<file path="config.mk">
export PLATFORM = asap7
export DESIGN_NAME = seg_add_sub
export DESIGN_NICKNAME = d
export VERILOG_FILES = /design/src/rtl/seg_add_sub_pkg.sv /design/src/rtl/seg_add_sub_slice.sv /design/src/rtl/seg_add_sub.sv
export SDC_FILE = /design/constraint.sdc
export NUM_CORES = 1
export LEC_CHECK = 0
export BUFFER_PORTS_ARGS = -buffer_cell BUFx3_ASAP7_75t_R
export CAP_MARGIN = 10
export CORE_ASPECT_RATIO = 1.2
export CORE_MARGIN = 2
export CORE_UTILIZATION = 45
export CORNER = BC
export DETAILED_ROUTE_END_ITERATION = 8
export PLACE_DENSITY = 0.72
export SYNTH_ARGS = -nofsm -noshare
export SYNTH_HDL_FRONTEND = slang
export SYNTH_SLANG_ARGS = --single-unit
export TNS_END_PERCENT = 30
</file>
<file path="constraint.sdc">
# times in ps, capacitances in fF
create_clock -name CLK -period 1010 [get_ports CLK]
set_input_delay 0 -clock CLK [delete_from_list [all_inputs] [get_ports CLK]]
set_output_delay 0 -clock CLK [all_outputs]
set_load 2 [all_outputs]
</file>
<file path="src/rtl/seg_add_sub_pkg.sv">
// Shared definitions for the sequential ALU blocks: FSM state encodings
// and a counter-width helper that stays legal when only one segment exists.
package seg_add_sub_pkg;

    typedef enum logic [1:0] {
        IDLE = 2'b00,
        RUN  = 2'b01,
        FIN  = 2'b10
    } segState_t;

    function automatic int cntWidth(input int nseg);
        return (nseg > 1) ? $clog2(nseg) : 1;
    endfunction

endpackage

</file>
<file path="src/rtl/seg_add_sub_slice.sv">
// SLICE-bit combinational ripple adder built from single-bit full adders.
// Latency 0 (pure combinational); no flow control.
// Also exposes the carry into the slice MSB so the caller can derive signed overflow.
module full_adder (
    input  logic a,
    input  logic b,
    input  logic ci,
    output logic s,
    output logic co
);
    assign s  = a ^ b ^ ci;
    assign co = (a & b) | (ci & (a ^ b));
endmodule

module add_sub_slice #(
    parameter int SLICE = 8
) (
    input  logic [SLICE-1:0] a,
    input  logic [SLICE-1:0] b,
    input  logic             ci,
    output logic [SLICE-1:0] sum,
    output logic             co,
    output logic             cMsb
);
    logic [SLICE:0] c;

    assign c[0] = ci;

    for (genvar i = 0; i < SLICE; i++) begin : gBit
        full_adder uFa (
            .a  (a[i]),
            .b  (b[i]),
            .ci (c[i]),
            .s  (sum[i]),
            .co (c[i+1])
        );
    end

    assign co   = c[SLICE];
    assign cMsb = c[SLICE-1];
endmodule

</file>
<file path="src/rtl/seg_add_sub.sv">
// Segmented WIDTH-bit add/subtract, SLICE bits per clock, LSB slice first.
// Latency NSEG cycles from accepted START to DONE; results registered.
// START is ignored while BUSY; a START during the DONE cycle is accepted.
module seg_add_sub
    import seg_add_sub_pkg::*;
#(
    parameter int WIDTH = 32,
    parameter int SLICE = 8
) (
    input  logic             CLK,
    input  logic             RST,
    input  logic             START,
    input  logic             SnA,
    input  logic [WIDTH-1:0] A,
    input  logic [WIDTH-1:0] B,
    output logic             BUSY,
    output logic             DONE,
    output logic [WIDTH-1:0] Y,
    output logic             CO,
    output logic             OV,
    output logic             ZF
);
    localparam int NSEG = WIDTH / SLICE;
    localparam int CW   = cntWidth(NSEG);
    localparam logic [CW-1:0] LAST = CW'(NSEG - 1);

    segState_t        state;
    logic [CW-1:0]    segCnt;
    logic [WIDTH-1:0] opA;
    logic [WIDTH-1:0] opB;
    logic [WIDTH-1:0] partial;
    logic             carry;

    logic [SLICE-1:0] aSeg;
    logic [SLICE-1:0] bSeg;
    logic [SLICE-1:0] sumSeg;
    logic             sliceCo;
    logic             sliceCMsb;
    logic [WIDTH-1:0] partialNext;

    // Segment select kept apart from the write-back merge so the ripple is not a comb loop.
    always_comb begin
        aSeg = '0;
        bSeg = '0;
        for (int k = 0; k < NSEG; k++) begin
            if (segCnt == CW'(k)) begin
                aSeg = opA[k*SLICE +: SLICE];
                bSeg = opB[k*SLICE +: SLICE];
            end
        end
    end

    always_comb begin
        partialNext = partial;
        for (int k = 0; k < NSEG; k++) begin
            if (segCnt == CW'(k)) begin
                partialNext[k*SLICE +: SLICE] = sumSeg;
            end
        end
    end

    add_sub_slice #(.SLICE(SLICE)) uSlice (
        .a    (aSeg),
        .b    (bSeg),
        .ci   (carry),
        .sum  (sumSeg),
        .co   (sliceCo),
        .cMsb (sliceCMsb)
    );

    always_ff @(posedge CLK or negedge RST) begin
        if (!RST) begin
            state   <= IDLE;
            segCnt  <= '0;
            opA     <= '0;
            opB     <= '0;
            partial <= '0;
            carry   <= 1'b0;
            BUSY    <= 1'b0;
            DONE    <= 1'b0;
            Y       <= '0;
            CO      <= 1'b0;
            OV      <= 1'b0;
            ZF      <= 1'b0;
        end else begin
            case (state)
                IDLE, FIN: begin
                    DONE <= 1'b0;
                    if (START) begin
                        // Subtract is A + ~B + 1: invert B once here, inject the +1 as carry-in.
                        opA     <= A;
                        opB     <= B ^ {WIDTH{SnA}};
                        carry   <= SnA;
                        segCnt  <= '0;
                        partial <= '0;
                        BUSY    <= 1'b1;
                        state   <= RUN;
                    end else begin
                        state <= IDLE;
                    end
                end
                RUN: begin
                    partial <= partialNext;
                    carry   <= sliceCo;
                    segCnt  <= segCnt + CW'(1);
                    if (segCnt == LAST) begin
                        Y      <= partialNext;
                        CO     <= sliceCo;
                        OV     <= sliceCMsb ^ sliceCo;
                        ZF     <= (partialNext == '0);
                        segCnt <= '0;
                        BUSY   <= 1'b0;
                        DONE   <= 1'b1;
                        state  <= FIN;
                    end
                end
                default: begin
                    BUSY  <= 1'b0;
                    DONE  <= 1'b0;
                    state <= IDLE;
                end
            endcase
        end
    end
endmodule

</file>
Word-level counts from Yosys, hierarchy flattened:

Index checks and enable logic that the tools add are counted.

* add/sub/neg operators: 1
* equality and inequality tests: 7
* multiplexer cells: 27
* bitwise operators: 42
* reduce and logical (&&, ||, !) cells: 9

Operators with widths (number)
* two-way mux 8 bit: 12
* one-hot mux 32 bit (2 select lines): 1
* logical NOT 32 bit: 1
* two-way mux 32 bit: 1
* bitwise XOR 32 bit: 1
* bitwise XOR 1 bit: 17
* bitwise AND 1 bit: 16
* bitwise OR 1 bit: 8
* one-hot mux 2 bit (2 select lines): 2
* AND reduction 2 bit: 4
* == test 2 bit, second input constant: 3
* two-way mux 1 bit: 6
* two-way mux 2 bit: 3
* == test 2 x 1 -> 1 bit, second input constant: 2
* logical NOT 2 bit: 2
* inequality test 2 bit, second input constant: 2
* one-hot mux 1 bit (2 select lines): 2
* adder 2 x 1 -> 2 bit, second input constant: 1
* nonzero test 2 bit: 1
* OR reduction 2 bit: 1

* register bits after elaboration: 138
* input port bits: 68
* output and inout port bits: 37
* logic and storage cells: 98

Logic depth before layout (Yosys ltp):

Gate-level depths: netlist of the first run.

* word-level depth: 23
* mapped depth: 26
* mapped depth without buffers: 23

Cells and area by module:

A second synthesis of the first run with hierarchy kept.

* cells, all modules: 733
* area total of the unflattened synthesis: 105.093 um^2

By module, submodules not included
* seg_add_sub: instances 1, cells an instance 709, area each 102.293 um^2, sequential area each 51.555 um^2
* full_adder: instances 8, cells an instance 3, area each 0.350 um^2, sequential area each 0.000 um^2

Worst setup path before layout of the first run:

Ideal clock, no wire load.

* path kind: reg2reg
* start point: reg segCnt[1]
* end point: reg ZF
* setup time: 5.7 ps
* data arrival time: 540.6 ps
* required time: 1004.3 ps
* slack: 463.7 ps
* stages on the path, launching flop included: 27
* buffers on the path: 4
* period minus slack after synthesis: 546.3 ps
* path through: DFFASRHQNx1 -> BUFx6f -> BUFx2 -> BUFx2 -> OA211x2 -> AO21x1 -> FAx1 -> INVx1 -> FAx1 -> INVx1 -> FAx1 -> INVx1 -> FAx1 -> INVx1 -> FAx1 -> INVx1 -> FAx1 -> INVx1 -> FAx1 -> INVx1 -> FAx1 -> BUFx2 -> AO21x1 -> AO21x1 -> AO32x1 -> AND5x1 -> AO32x1

* cells in the longest elaborated chain, start to end: 23
* elaborated cells on any way between the ends: 55
* those cells by class: eq/ne: 3; mux: 12; bitwise: 37; reduce/logical: 3

Ends and longest elaborated chain
* from (decl): line seg_add_sub.sv:28 `logic [CW-1:0] segCnt;`
* from (signal assigned): line seg_add_sub.sv:105 `segCnt <= segCnt + CW'(1);`
* logical NOT 2 bit: line seg_add_sub.sv:46, seg_add_sub.sv:56
* two-way mux 8 bit (4 in a row): line seg_add_sub.sv:46 `if (segCnt == CW'(k)) begin`
* bitwise XOR 1 bit: line seg_add_sub_slice.sv:11, seg_add_sub_slice.sv:12
* bitwise AND 1 bit: line seg_add_sub_slice.sv:12 `assign co = (a & b) | (ci & (a ^ b));`
* bitwise OR 1 bit: line seg_add_sub_slice.sv:12
* bitwise AND 1 bit: line seg_add_sub_slice.sv:12
* bitwise OR 1 bit: line seg_add_sub_slice.sv:12
* bitwise AND 1 bit: line seg_add_sub_slice.sv:12
* [... 4 more ...]
* bitwise OR 1 bit: line seg_add_sub_slice.sv:12
* bitwise AND 1 bit: line seg_add_sub_slice.sv:12
* bitwise OR 1 bit: line seg_add_sub_slice.sv:12
* bitwise AND 1 bit: line seg_add_sub_slice.sv:12
* bitwise OR 1 bit: line seg_add_sub_slice.sv:12
* bitwise XOR 1 bit: line seg_add_sub_slice.sv:11 `assign s = a ^ b ^ ci;`
* two-way mux 8 bit: line seg_add_sub.sv:56 `if (segCnt == CW'(k)) begin`
* logical NOT 32 bit: line seg_add_sub.sv:110 `ZF <= (partialNext == '0);`
* to (signal assigned): line seg_add_sub.sv:110
* to (decl): line seg_add_sub.sv:21 `output logic ZF`

Several ways; a longest one is shown, not always the timed one.
A chain may end at the register's enable or synchronous reset.

Worst setup path after layout of the first run:

* start point: reg segCnt[0]
* end point: reg ZF

The elaborated chain is that of the path after synthesis.

==> summary.md, run 1 <==
| Metric | Value |
|---|---|
| Remaining design rule violation count | 0 |
| Full die area | 369 um^2 |
| Final non-filler cell total | 1305 |
| Ordered list of cells on the worst path | INVx1 > OA211x2 > AO21x1 > FAx1 > INVx1 > FAx1 > INVx1 > FAx1 > INVx1 > FAx1 > INVx1 > FAx1 > INVx1 > FAx1 > INVx1 > FAx1 > INVx1 > FAx1 > AO21x1 > AO21x1 > AO32x1 > AND5x1 > AO32x1 |
| Global-route wire length before repair | 3790 um |
| Req. time, crit path | 1057 ps |
| Post-Synthesis Cells | 700 |
| Final Hold Vio Count | 0 |
| Amount of wire on M4 after detailed routing | 227 um |
| Vias after detailed routing | 8202 |
| Layer carrying the most global-route usage | M3 |
| Remaining number of nets flagged by the antenna check after routing | 0 |
| Maximum buffer depth of the clock tree | 2 |
| Largest fanout on the critical path | 31 |
| Hold bufs inserted after CTS | 209 |
| Final layout net count | 1246 |
| Total congestion overflow | 0 |
| M3 wire len | 1370 um |
| First DRT Iteration DRCs | 233 |
| Post-detailed-routing wire length | 2520 um |
| Max Freq | 1310 MHz |
| Post-synthesis register bit count | 136 |
| Syn Std Cell Area | 104 um^2 |
| Initial core utilization | 45.7% |
| Antenna diode count | 0 |
| Post-route M2 wirelength | 840 um |
| Global-route M2 utilization | 16.3% |
| Final cycle utilization of the critical path | 75.6% |
| Share of the yosys chip area belonging to registers | 49.6% |
| Slowest library cell on the worst path | FAx1_ASAP7_75t_R |
| Clock tree from TritonCTS | built |
| Floorplan die height | 20.7 um |
| Cell area after placement | 119 um^2 |
| Latest clock arrival within the worst-skew pair | 64 ps |
| Maximum level of the CTS H-tree | 4 |
| Power per Cell Area | 10300 mW/mm^2 |
| Cell count after placement | 1011 |
| RSZ-0062 raised after global routing | no |
| M4 track demand over resource in global routing | 2.67% |
| Post-route clock skew | 4.83 ps |
| Type of origin of the critical path | flop |
| Row cnt | 61 |
| Share of the synthesized area in the top cell type | 49.6% |
| Crit end category | flop |
| First-pass DRT Iterations | 4 |
| Sink count of the clock tree | 136 |
| Arrival time of the worst setup path | 810 ps |
| Buf/Inv on CP | 8 |
| Leading cell type in the layout, fill and taps excluded | BUFx2_ASAP7_75t_R |
| Least-Margin Pin Slew | 231 ps |
| Max-Slew Margin vs Limit | 27.9% |
| Pin count of the biggest net entering global routing | 84 |
| Post-Synthesis Mean Instance Area | 0.149 um^2 |
| Cells taking the most area after synthesis | DFFASRHQNx1_ASAP7_75t_R 50%, AO21x1_ASAP7_75t_R 8.2%, NAND2x1_ASAP7_75t_R 6.2%, OA21x2_ASAP7_75t_R 5.6%, OAI22x1_ASAP7_75t_R 4.3% |
| Max IR drop VDD | 4250 uV |
| CTS resizes | 0 |
| Unique masters post-synth | 28 |
| Clock transition at path regs | 12 ps |
| Critical Setup Path Class | flop to flop |
| Outcome | complete, no violations |
| Total Negative Setup Slacks | 0 ps |
| IO buf count | 104 |
| Clock Tree Root | BUFx4_ASAP7_75t_R |
| DPL Wire Length | 1570 um |
| Most frequent cells in the layout | 262 x BUFx2_ASAP7_75t_R, 136 x DFFASRHQNx1_ASAP7_75t_R, 136 x TIEHIx1_ASAP7_75t_R, 109 x BUFx3_ASAP7_75t_R, 97 x AO21x1_ASAP7_75t_R |
| Post-DR wirelength/cell | 1.93 um |
| Via count of the first global-routing pass | 7348 |
| Vias per Instance | 6.29 |
| Cell type group with the largest total delay on the critical path | adder cells |
| Cell leakage power | 72.0 nW |
| Longest individual stage delay on the worst path | 133 ps |
| Area overhead of the layout relative to synthesis | 37.9% |
| Post-CTS setup buffer count | 0 |
| M3 capacity usage during global routing | 17.0% |
| Number of fill cells | 1104 |
| Die boundary width | 17.9 um |
| Total setup violations reported at the end of the flow | 0 |
| Worst hold-check path type | input pin to async pin |
| Min Clock Period, post-route | 763 ps |
| Share of post-route cells with drive strength above 1 | 44.8% |
| Count of max-cap constraint violations | 0 |
| Number of slew-limit violations in the final report | 0 |
| Post-synthesis cell type with the largest combined area | DFFASRHQNx1_ASAP7_75t_R |
| End-of-flow core utilization | 63.0% |
| Number of buffers created by CTS | 17 |
| Overall fraction of global-route tracks in use | 7.90% |
| Final design instance area without fill | 143 um^2 |
| Core Footprint | 228 um^2 |
| I/O pin total | 105 |
| Placer congestion estimate | 0.583 |
| Yosys warning count | 1 |
==> per-layer routing <==
metal / up-vias / part of all wire (%)
M7: - / 0
M6: 0 / 0
M5: 0 / 3.5
M4: 99 / 9.0
M3: 499 / 54
M2: 4517 / 33
M1: 3087 / -
==> cells by family (layout without fill, tap and decap cells) <==
kind of cell             Yosys count  count (layout)  share of synthesized area [%]
AO/OA/AOI/OAI                    212             212                           21.2
AND/OR/NAND/NOR                  174             174                           14.9
flip-flops                       136             136                           49.6
buffers and inverters            136             484                           7.68
XOR/XNOR                          33              33                           5.09
adder cells (fa/ha/maj)            8               8                           1.57
other                              1             136                         0.0421
==> worst paths after layout <==
check	startpoint	end	slack, ps	cells after the start
worst min register to register	partial[24]	partial[24]	39	1
worst max register to register	segCnt[0]	ZF	247	23
worst max-delay path	segCnt[0]	ZF	247	23
min in group CLK	START	state[0]	2	4
worst min-delay path	RST	opB[1]	0.09	5
max in group asynchronous	RST	opA[24]	928	6
==> power by group <==
group	switching, W	total [W]	leakage, nW	internal (W)
sequential	0.0000745	0.000402	15.6	0.000328
combinational	0.000461	0.000850	51.3	0.000389
clock	0.0000857	0.000222	5.03	0.000137
==> worst min-delay path, cell delays in order <==
cell               delay, ps
BUFx2_ASAP7_75t_R         10
BUFx2_ASAP7_75t_R         11
BUFx2_ASAP7_75t_R         12
BUFx3_ASAP7_75t_R         13
BUFx3_ASAP7_75t_R         45
==> sequential cells by signal, indices dropped and copies added, names as in the netlist <==
signal,cells
opB,32
state,2
opA,32
OV,1
CO,1
segCnt,2
Y,32
BUSY,1
ZF,1
partial,31
carry,1
==> area by class of cell <==
type,count,area [um^2],area share [%]
tap,122,3.56,2.48
inverter,81,3.57,2.49
sequential,136,51.6,36.0
multi-input combinational,427,44.4,31.0
clock buffer,24,4.78,3.34
clock inverter,8,0.671,0.468
timing repair buffer,371,28.9,20.1
tie,136,5.95,4.15
==> synth_stat cells (all sizes together) <==
| master | count |
|---|---|
| NAND2 | 74 |
| BUF | 55 |
| AND2 | 12 |
| AO221 | 1 |
| XNOR2 | 17 |
| AO32 | 4 |
| AND4 | 3 |
| AND3 | 25 |
| OAI22 | 31 |
| OR3 | 3 |
| OA21 | 57 |
| OAI21 | 2 |
| DFFASRHQN | 136 |
| INV | 81 |
| OR2 | 2 |
| XOR2 | 16 |
| TIEHI | 1 |
| OA22 | 1 |
| FA | 8 |
| NOR2 | 49 |
| AO21 | 97 |
| OA211 | 19 |
| AND5 | 6 |
==> stage by stage <==
| step | total power [W] | hold slack [ps] | worst slack (ps) |
|---|---|---|---|
| final | 0.00147 | 0.0853 | 247 |
| after global routing | 0.00152 | 0.0651 | 213 |
| after CTS | 0.00146 | -32.9 | 258 |
| after detailed placement | 0.00119 | 14.0 | 261 |
| after global placement | 0.00118 | 13.9 | 268 |
| after floorplan | 0.00109 | -16.9 | 464 |
Note: power is estimated with default switching activity, not from simulation.
==> inputs of run 2 (changes only) <==
Settings changed: PLACE_DENSITY 0.72 to 0.75.
Clock period 1010 ps to 670 ps, I/O delays scaled along.
==> run 2 against run 1 <==
  * The flow now finishes with violations (hold timing)
  * Largest cell class unchanged
  * Critical path depth grew 1
  * Fmax grew 23%
  * Routed wire length down 0.75%
  * Sequential power grew 47%
  * Worst hold slack lost 1.7 ps
  * Design area grew 0.48%
  * Clock skew decreased by 0.60 ps
  * Cell count increased by 0.69%
  * Critical path type unchanged
  * Register-to-register slack worse by 200 ps
==> summary.md, run 2 (synthesized netlist as in run 1, its figures left out) <==
| Metric | Value |
|---|---|
| Outcome | complete, but fails checks |
| Violations in the final reports | hold timing |
| Global-route wire length before repair | 3820 um (+0.79%) |
| Post-detailed-routing wire length | 2500 um (-0.75%) |
| Type of origin of the critical path | flop |
| Cell leakage power | 72.5 nW (+0.71%) |
| Critical Setup Path Class | flop to flop |
| I/O pin total | 105 (unchanged) |
| Cell type group with the largest total delay on the critical path | adder cells |
| Final layout net count | 1255 (+0.72%) |
| Leading cell type in the layout, fill and taps excluded | BUFx2_ASAP7_75t_R |
| Least-Margin Pin Slew | 242 ps (+11.0 ps) |
| CTS resizes | 0 (unchanged) |
| Largest fanout on the critical path | 9 (-71%) |
| Post-DR wirelength/cell | 1.90 um (-1.4%) |
| Clock tree from TritonCTS | built |
| Clock transition at path regs | 12 ps (about the same) |
| Via count of the first global-routing pass | 7373 (+0.34%) |
| Latest clock arrival within the worst-skew pair | 63 ps (about the same) |
| Most used cell along the critical path | FAx1_ASAP7_75t_R |
| Ordered list of cells on the worst path | BUFx3 > NOR2x1 > AO21x1 > AO21x1 > FAx1 > INVx1 > FAx1 > INVx1 > FAx1 > INVx1 > FAx1 > INVx1 > FAx1 > INVx1 > FAx1 > INVx1 > FAx1 > INVx1 > FAx1 > AO21x1 > AO21x1 > AO32x1 > AND5x1 > AO32x1 |
| M3 wire len | 1370 um (about the same) |
| Total setup violations reported at the end of the flow | 0 (unchanged) |
| Longest individual stage delay on the worst path | 129 ps (-4 ps) |
| Share of post-route cells with drive strength above 1 | 45.2% (+0.42 points) |
| Placer congestion estimate | 0.576 (-1.2%) |
| Post-CTS setup buffer count | 0 (unchanged) |
| Number of fill cells | 1076 (-2.5%) |
| Area overhead of the layout relative to synthesis | 38.5% |
| Hold bufs inserted after CTS | 213 (+1.9%) |
| Total Negative Setup Slacks | 0 ps (unchanged) |
| Vias per Instance | 6.29 (about the same) |
| Final Worst Setup Slack | 47.6 ps (-199 ps) |
| Maximum level of the CTS H-tree | 4 (unchanged) |
| First-pass DRT Iterations | 4 (unchanged) |
| Number of buffers created by CTS | 17 (unchanged) |
| Pin count of the biggest net entering global routing | 75 (-11%) |
| Antenna diode count | 0 (unchanged) |
| Overall fraction of global-route tracks in use | 7.92% (+0.024 points) |
| Full die area | 369 um^2 (unchanged) |
| Row cnt | 61 (unchanged) |
| Launch point of the worst path | segCnt[1] |
| Worst hold margin | -1.66 ps (-1.74 ps) |
| Number of slew-limit violations in the final report | 0 (unchanged) |
| Total congestion overflow | 0 (unchanged) |
| Post-route clock skew | 4.23 ps (-0.600 ps) |
| M4 track demand over resource in global routing | 2.31% (-0.37 points) |
| Remaining design rule violation count | 0 (unchanged) |
| Max-Slew Margin vs Limit | 24.5% (-3.4 points) |
| Initial core utilization | 45.7% (unchanged) |
| Count of max-cap constraint violations | 0 (unchanged) |
| RSZ-0062 raised after global routing | no |
| Buf/Inv on CP | 8 (unchanged) |
| Sink count of the clock tree | 136 (unchanged) |
| Crit end category | flop |
| Max IR drop VDD | 8370 uV (+97%) |
| First DRT Iteration DRCs | 225 (-3.4%) |
| Clock Tree Root | BUFx4_ASAP7_75t_R |
| Final Hold Vio Count | 1 (+1) |
| Amount of wire on M4 after detailed routing | 238 um (+4.8%) |
| Post-route M2 wirelength | 814 um (-3.1%) |
| M3 capacity usage during global routing | 17.4% (+0.35 points) |
| Power per Cell Area | 15800 mW/mm^2 (+54%) |
| IO buf count | 104 (unchanged) |
| Vias after detailed routing | 8263 (+0.74%) |
| Worst hold-check path type | input pin to async pin |
| Die boundary width | 17.9 um (unchanged) |
| Req. time, crit path | 716 ps (-341 ps) |
| Remaining number of nets flagged by the antenna check after routing | 0 (unchanged) |
| Dpl ws | 58.3 ps (-203 ps) |
| Worst r2r src | segCnt[1] |
| Worst flop-to-flop path endpoint | ZF |
| Floorplan die height | 20.7 um (unchanged) |
| Max Freq | 1610 MHz (+23%) |
| Most frequent cells in the layout | 264 x BUFx2_ASAP7_75t_R, 136 x DFFASRHQNx1_ASAP7_75t_R, 136 x TIEHIx1_ASAP7_75t_R, 118 x BUFx3_ASAP7_75t_R, 97 x AO21x1_ASAP7_75t_R |
| Slowest library cell on the worst path | FAx1_ASAP7_75t_R |
| Global-route M2 utilization | 16.5% (+0.15 points) |
| Final cycle utilization of the critical path | 92.9% (+17 points) |
| R2r worst-path depth | 24 (+4.3%) |
| Layer carrying the most global-route usage | M3 |
| Setup slack of the worst register-to-register path | 48 ps (-199 ps) |
| DPL Wire Length | 1560 um (-0.42%) |
| Maximum buffer depth of the clock tree | 2 (unchanged) |
| Core Footprint | 228 um^2 (unchanged) |
| Registers with the most flip-flops | Y x32, opA x32, opB x32 |
| Min Clock Period, post-route | 622 ps (-141 ps) |
| Arrival time of the worst setup path | 668 ps (-142 ps) |
## run 2: layout make-up
class	count	area (um^2)	share of cell area (%)
repair buffers	380	29.5	20.5
clock inverters	4	0.306	0.213
multi-input cells	427	44.4	30.8
flip-flops and latches	136	51.6	35.8
tie cells	136	5.95	4.13
well taps	122	3.56	2.47
clock buffers	28	5.22	3.62
inverters	81	3.57	2.48
## run 2: how the worst max path moves through the flow
| stage | endpoint | slack [ps] | depth (start not counted) |
|---|---|---|---|
| 2_1_floorplan | ZF | 124 | 26 |
| 3_3_place_gp | ZF | 66 | 24 |
| 3_5_place_dp | ZF | 58 | 24 |
| 4_1_cts | ZF | 54 | 24 |
| 5_1_grt | ZF | 29 | 24 |
| 6_report | ZF | 48 | 24 |
## run 2: worst min-delay path: stages
cell,delay [ps]
BUFx2_ASAP7_75t_R,10
BUFx2_ASAP7_75t_R,11
BUFx3_ASAP7_75t_R,13
BUFx2_ASAP7_75t_R,56
## run 2: metal layers
metal / vias up / share of wire, %
M1: 3106 / -
M2: 4509 / 33
M3: 555 / 55
M4: 93 / 9.5
M5: 0 / 3.3
M6: 0 / 0
M7: - / 0
## run 2: through the flow
step           cells  power, W  instance area [um^2]  utilization, %
2_1_floorplan    835   0.00164                   110               -
3_3_place_gp    1021   0.00184                   120            52.5
3_5_place_dp    1021   0.00185                   120            52.5
4_1_cts         1266   0.00226                   141            61.7
5_1_grt         1314   0.00235                   144            63.3
6_report        1314   0.00228                   144            63.3
## run 2: where the power goes
group          leakage (nW)  switching [W]  internal (W)
combinational          51.8       0.000723      0.000627
clock                  5.07       0.000121      0.000216
sequential             15.6      0.0000969      0.000494
total                  72.5       0.000942       0.00134
==> inputs of run 3 (changes only) <==
Settings changed: ABC_CLOCK_PERIOD_IN_PS set to 670, CTS_BUF_LIST set to BUFx16f_ASAP7_75t_R.
==> run 3 against run 2 <==
  * The flow now finishes without violations
  * Register-to-register slack is essentially flat
  * Clock power up 12%
  * Sequential power about the same
  * Design area decreased by 2.8%
  * Largest power group unchanged
  * Clock skew increased by 1.5 ps
  * Setup slack better by 1.3 ps
  * Count of clock-buffer cells in the layout shrank 11
  * First-iteration DRC count unchanged
  * Utilization decreased by 1.7 points
  * Routed wire length shrank 5.5%
==> summary.md, run 3 (synthesized netlist as in run 1, its figures left out) <==
| Metric | Value |
|---|---|
| Initial core utilization | 45.7% (unchanged) |
| Worst r2r src | segCnt[1] |
| R2r worst-path depth | 24 (unchanged) |
| Total setup violations reported at the end of the flow | 0 (unchanged) |
| Worst hold-check path type | input pin to flop |
| Least-Margin Pin Slew | 244 ps (+2.57 ps) |
| Max-Slew Margin vs Limit | 23.7% (-0.80 points) |
| Cell leakage power | 70.1 nW (-3.3%) |
| First-pass DRT Iterations | 4 (unchanged) |
| Worst hold start | A[18] |
| Maximum buffer depth of the clock tree | 2 (unchanged) |
| Global-route wire length before repair | 3760 um (-1.8%) |
| Overall fraction of global-route tracks in use | 7.80% (-0.13 points) |
| Placer congestion estimate | 0.576 (unchanged) |
| Type of origin of the critical path | flop |
| Post-route clock skew | 5.72 ps (+1.49 ps) |
| Share of post-route cells with drive strength above 1 | 41.7% (-3.5 points) |
| RSZ-0062 raised after global routing | no |
| Min Clock Period, post-route | 621 ps (-1.33 ps) |
| First DRT Iteration DRCs | 225 (unchanged) |
| Registers with the most flip-flops | Y x32, opA x32, opB x32 |
| Ordered list of cells on the worst path | BUFx3 > NOR2x1 > AO21x1 > AO21x1 > FAx1 > INVx1 > FAx1 > INVx1 > FAx1 > INVx1 > FAx1 > INVx1 > FAx1 > INVx1 > FAx1 > INVx1 > FAx1 > INVx1 > FAx1 > AO21x1 > AO21x1 > AO32x1 > AND5x1 > AO32x1 |
| Count of max-cap constraint violations | 0 (unchanged) |
| Pin count of the biggest net entering global routing | 75 (unchanged) |
| Req. time, crit path | 698 ps (-17 ps) |
| Max Freq | 1610 MHz (+0.21%) |
| Number of buffers created by CTS | 17 (unchanged) |
| Most used cell along the critical path | FAx1_ASAP7_75t_R |
| IO buf count | 104 (unchanged) |
| Latest clock arrival within the worst-skew pair | 48 ps (-15 ps) |
| Final cycle utilization of the critical path | 92.7% (-0.20 points) |
| Worst min-delay path endpoint | opA[18] |
| Sink count of the clock tree | 136 (unchanged) |
| Remaining design rule violation count | 0 (unchanged) |
| Crit end category | flop |
| Full die area | 369 um^2 (unchanged) |
| Maximum level of the CTS H-tree | 4 (unchanged) |
| Total Negative Setup Slacks | 0 ps (unchanged) |
| Row cnt | 61 (unchanged) |
| Remaining number of nets flagged by the antenna check after routing | 0 (unchanged) |
| Arrival time of the worst setup path | 649 ps (-19 ps) |
| Critical Setup Path Class | flop to flop |
| Number of slew-limit violations in the final report | 0 (unchanged) |
| Post-DR wirelength/cell | 1.90 um (-0.48%) |
| End-of-flow core utilization | 61.5% (-1.7 points) |
| Slowest library cell on the worst path | FAx1_ASAP7_75t_R |
| Leading cell type in the layout, fill and taps excluded | BUFx2_ASAP7_75t_R |
| Number of fill cells | 1108 (+3.0%) |
| Vias per Instance | 6.23 (-0.85%) |
| Worst hold stages | 5 |
| Power per Cell Area | 16400 mW/mm^2 (+3.8%) |
| Vias after detailed routing | 7781 (-5.8%) |
| DPL Wire Length | 1560 um (unchanged) |
| Longest individual stage delay on the worst path | 129 ps (about the same) |
| Final design instance area without fill | 140 um^2 (-2.8%) |
| Post-detailed-routing wire length | 2370 um (-5.5%) |
| Final layout net count | 1189 (-5.3%) |
| I/O pin total | 105 (unchanged) |
| Most frequent cells in the layout | 195 x BUFx2_ASAP7_75t_R, 136 x DFFASRHQNx1_ASAP7_75t_R, 136 x TIEHIx1_ASAP7_75t_R, 118 x BUFx3_ASAP7_75t_R, 97 x AO21x1_ASAP7_75t_R |
| Multi-input combinational cell area | 44.4 um^2 (unchanged) |
| Total congestion overflow | 0 (unchanged) |
| Outcome | complete, no violations |
| Antenna diode count | 0 (unchanged) |
| Via count of the first global-routing pass | 7316 (-0.77%) |
| Die boundary width | 17.9 um (unchanged) |
| Largest fanout on the critical path | 9 (unchanged) |
| Storage element area | 51.6 um^2 (unchanged) |
| Clock tree from TritonCTS | built |
| Area overhead of the layout relative to synthesis | 34.7% |
| Clock transition at path regs | 9 ps (-3 ps) |
| Floorplan die height | 20.7 um (unchanged) |
| Setup slack of the worst register-to-register path | 49 ps (about the same) |
| Clock Tree Root | BUFx16f_ASAP7_75t_R |
| Cell area after placement | 120 um^2 (unchanged) |
| Max IR drop VDD | 8570 uV (+2.4%) |
| Worst flop-to-flop path endpoint | ZF |
| Core Footprint | 228 um^2 (unchanged) |
| Final Hold Vio Count | 0 (-1) |
run 3: cell types whose count changed in the layout (fill, tap and decap cells not counted):
cell                 change
BUFx2_ASAP7_75t_R       -69
BUFx10_ASAP7_75t_R      -16
BUFx4_ASAP7_75t_R        -1
INVx1_ASAP7_75t_R        +3
BUFx16f_ASAP7_75t_R     +17
BUFx8_ASAP7_75t_R        -4
BUFx12_ASAP7_75t_R       -4
INVx2_ASAP7_75t_R        +8
run 3: power breakdown:
group	switching [W]	total (W)	internal, W
combinational	0.000718	0.00133	0.000611
clock	0.000140	0.000378	0.000238
sequential	0.0000965	0.000592	0.000496
run 3: layout make-up:
cell class,count,area share [%]
multi-input combinational,427,31.7
timing repair buffer,314,17.6
clock inverter,15,0.645
clock buffer,17,3.89
tie,136,4.25
sequential,136,36.8
tap,122,2.54
inverter,81,2.55
run 3: stage by stage:
step	std cells	hold WS, ps	worst slack, ps	total power [W]
5_1_grt	1248	1.02	28.0	0.00237
3_3_place_gp	1021	13.9	66.3	0.00184
2_1_floorplan	835	-16.9	124	0.00164
3_5_place_dp	1021	14.0	58.3	0.00185
6_report	1248	2.33	49.0	0.00230
4_1_cts	1248	0.128	52.2	0.00229
run 3: metal layers:
layer	track usage, %	wire length, um	share of wire, %	vias up
M2	16.0	781	33	4229
M5	2.45	85	3.6	0
M3	17.1	1260	53	498
M7	0	0	0	-
M4	2.32	235	9.9	80
M6	0	0	0	0
M1	-	-	-	2974
run 3: how the worst max path moves through the flow:
stage                   start  endpoint  slack, ps
floorplan           segCnt[1]        ZF        124
global placement    segCnt[1]        ZF         66
CTS                 segCnt[1]        ZF         52
detailed placement  segCnt[1]        ZF         58
finish              segCnt[1]        ZF         49
global route        segCnt[1]        ZF         28
run 3: timing repair:
| action | CTS | global route |
|---|---|---|
| resized for setup | 0 | 0 |
| endpoints found under the hold margin | 127 | 0 |
| setup buffers | 0 | 0 |
| hold buffers | 195 | 0 |
run 3: critical path, delay by kind of cell (launching register included):
kind                       cells  cell delay (ps)
and+or+nand+nor                2               39
adders and majority gates      8              261
AOI/OAI and AO/OA              6              114
DFF                            1               65
buffers and inverters          8              122
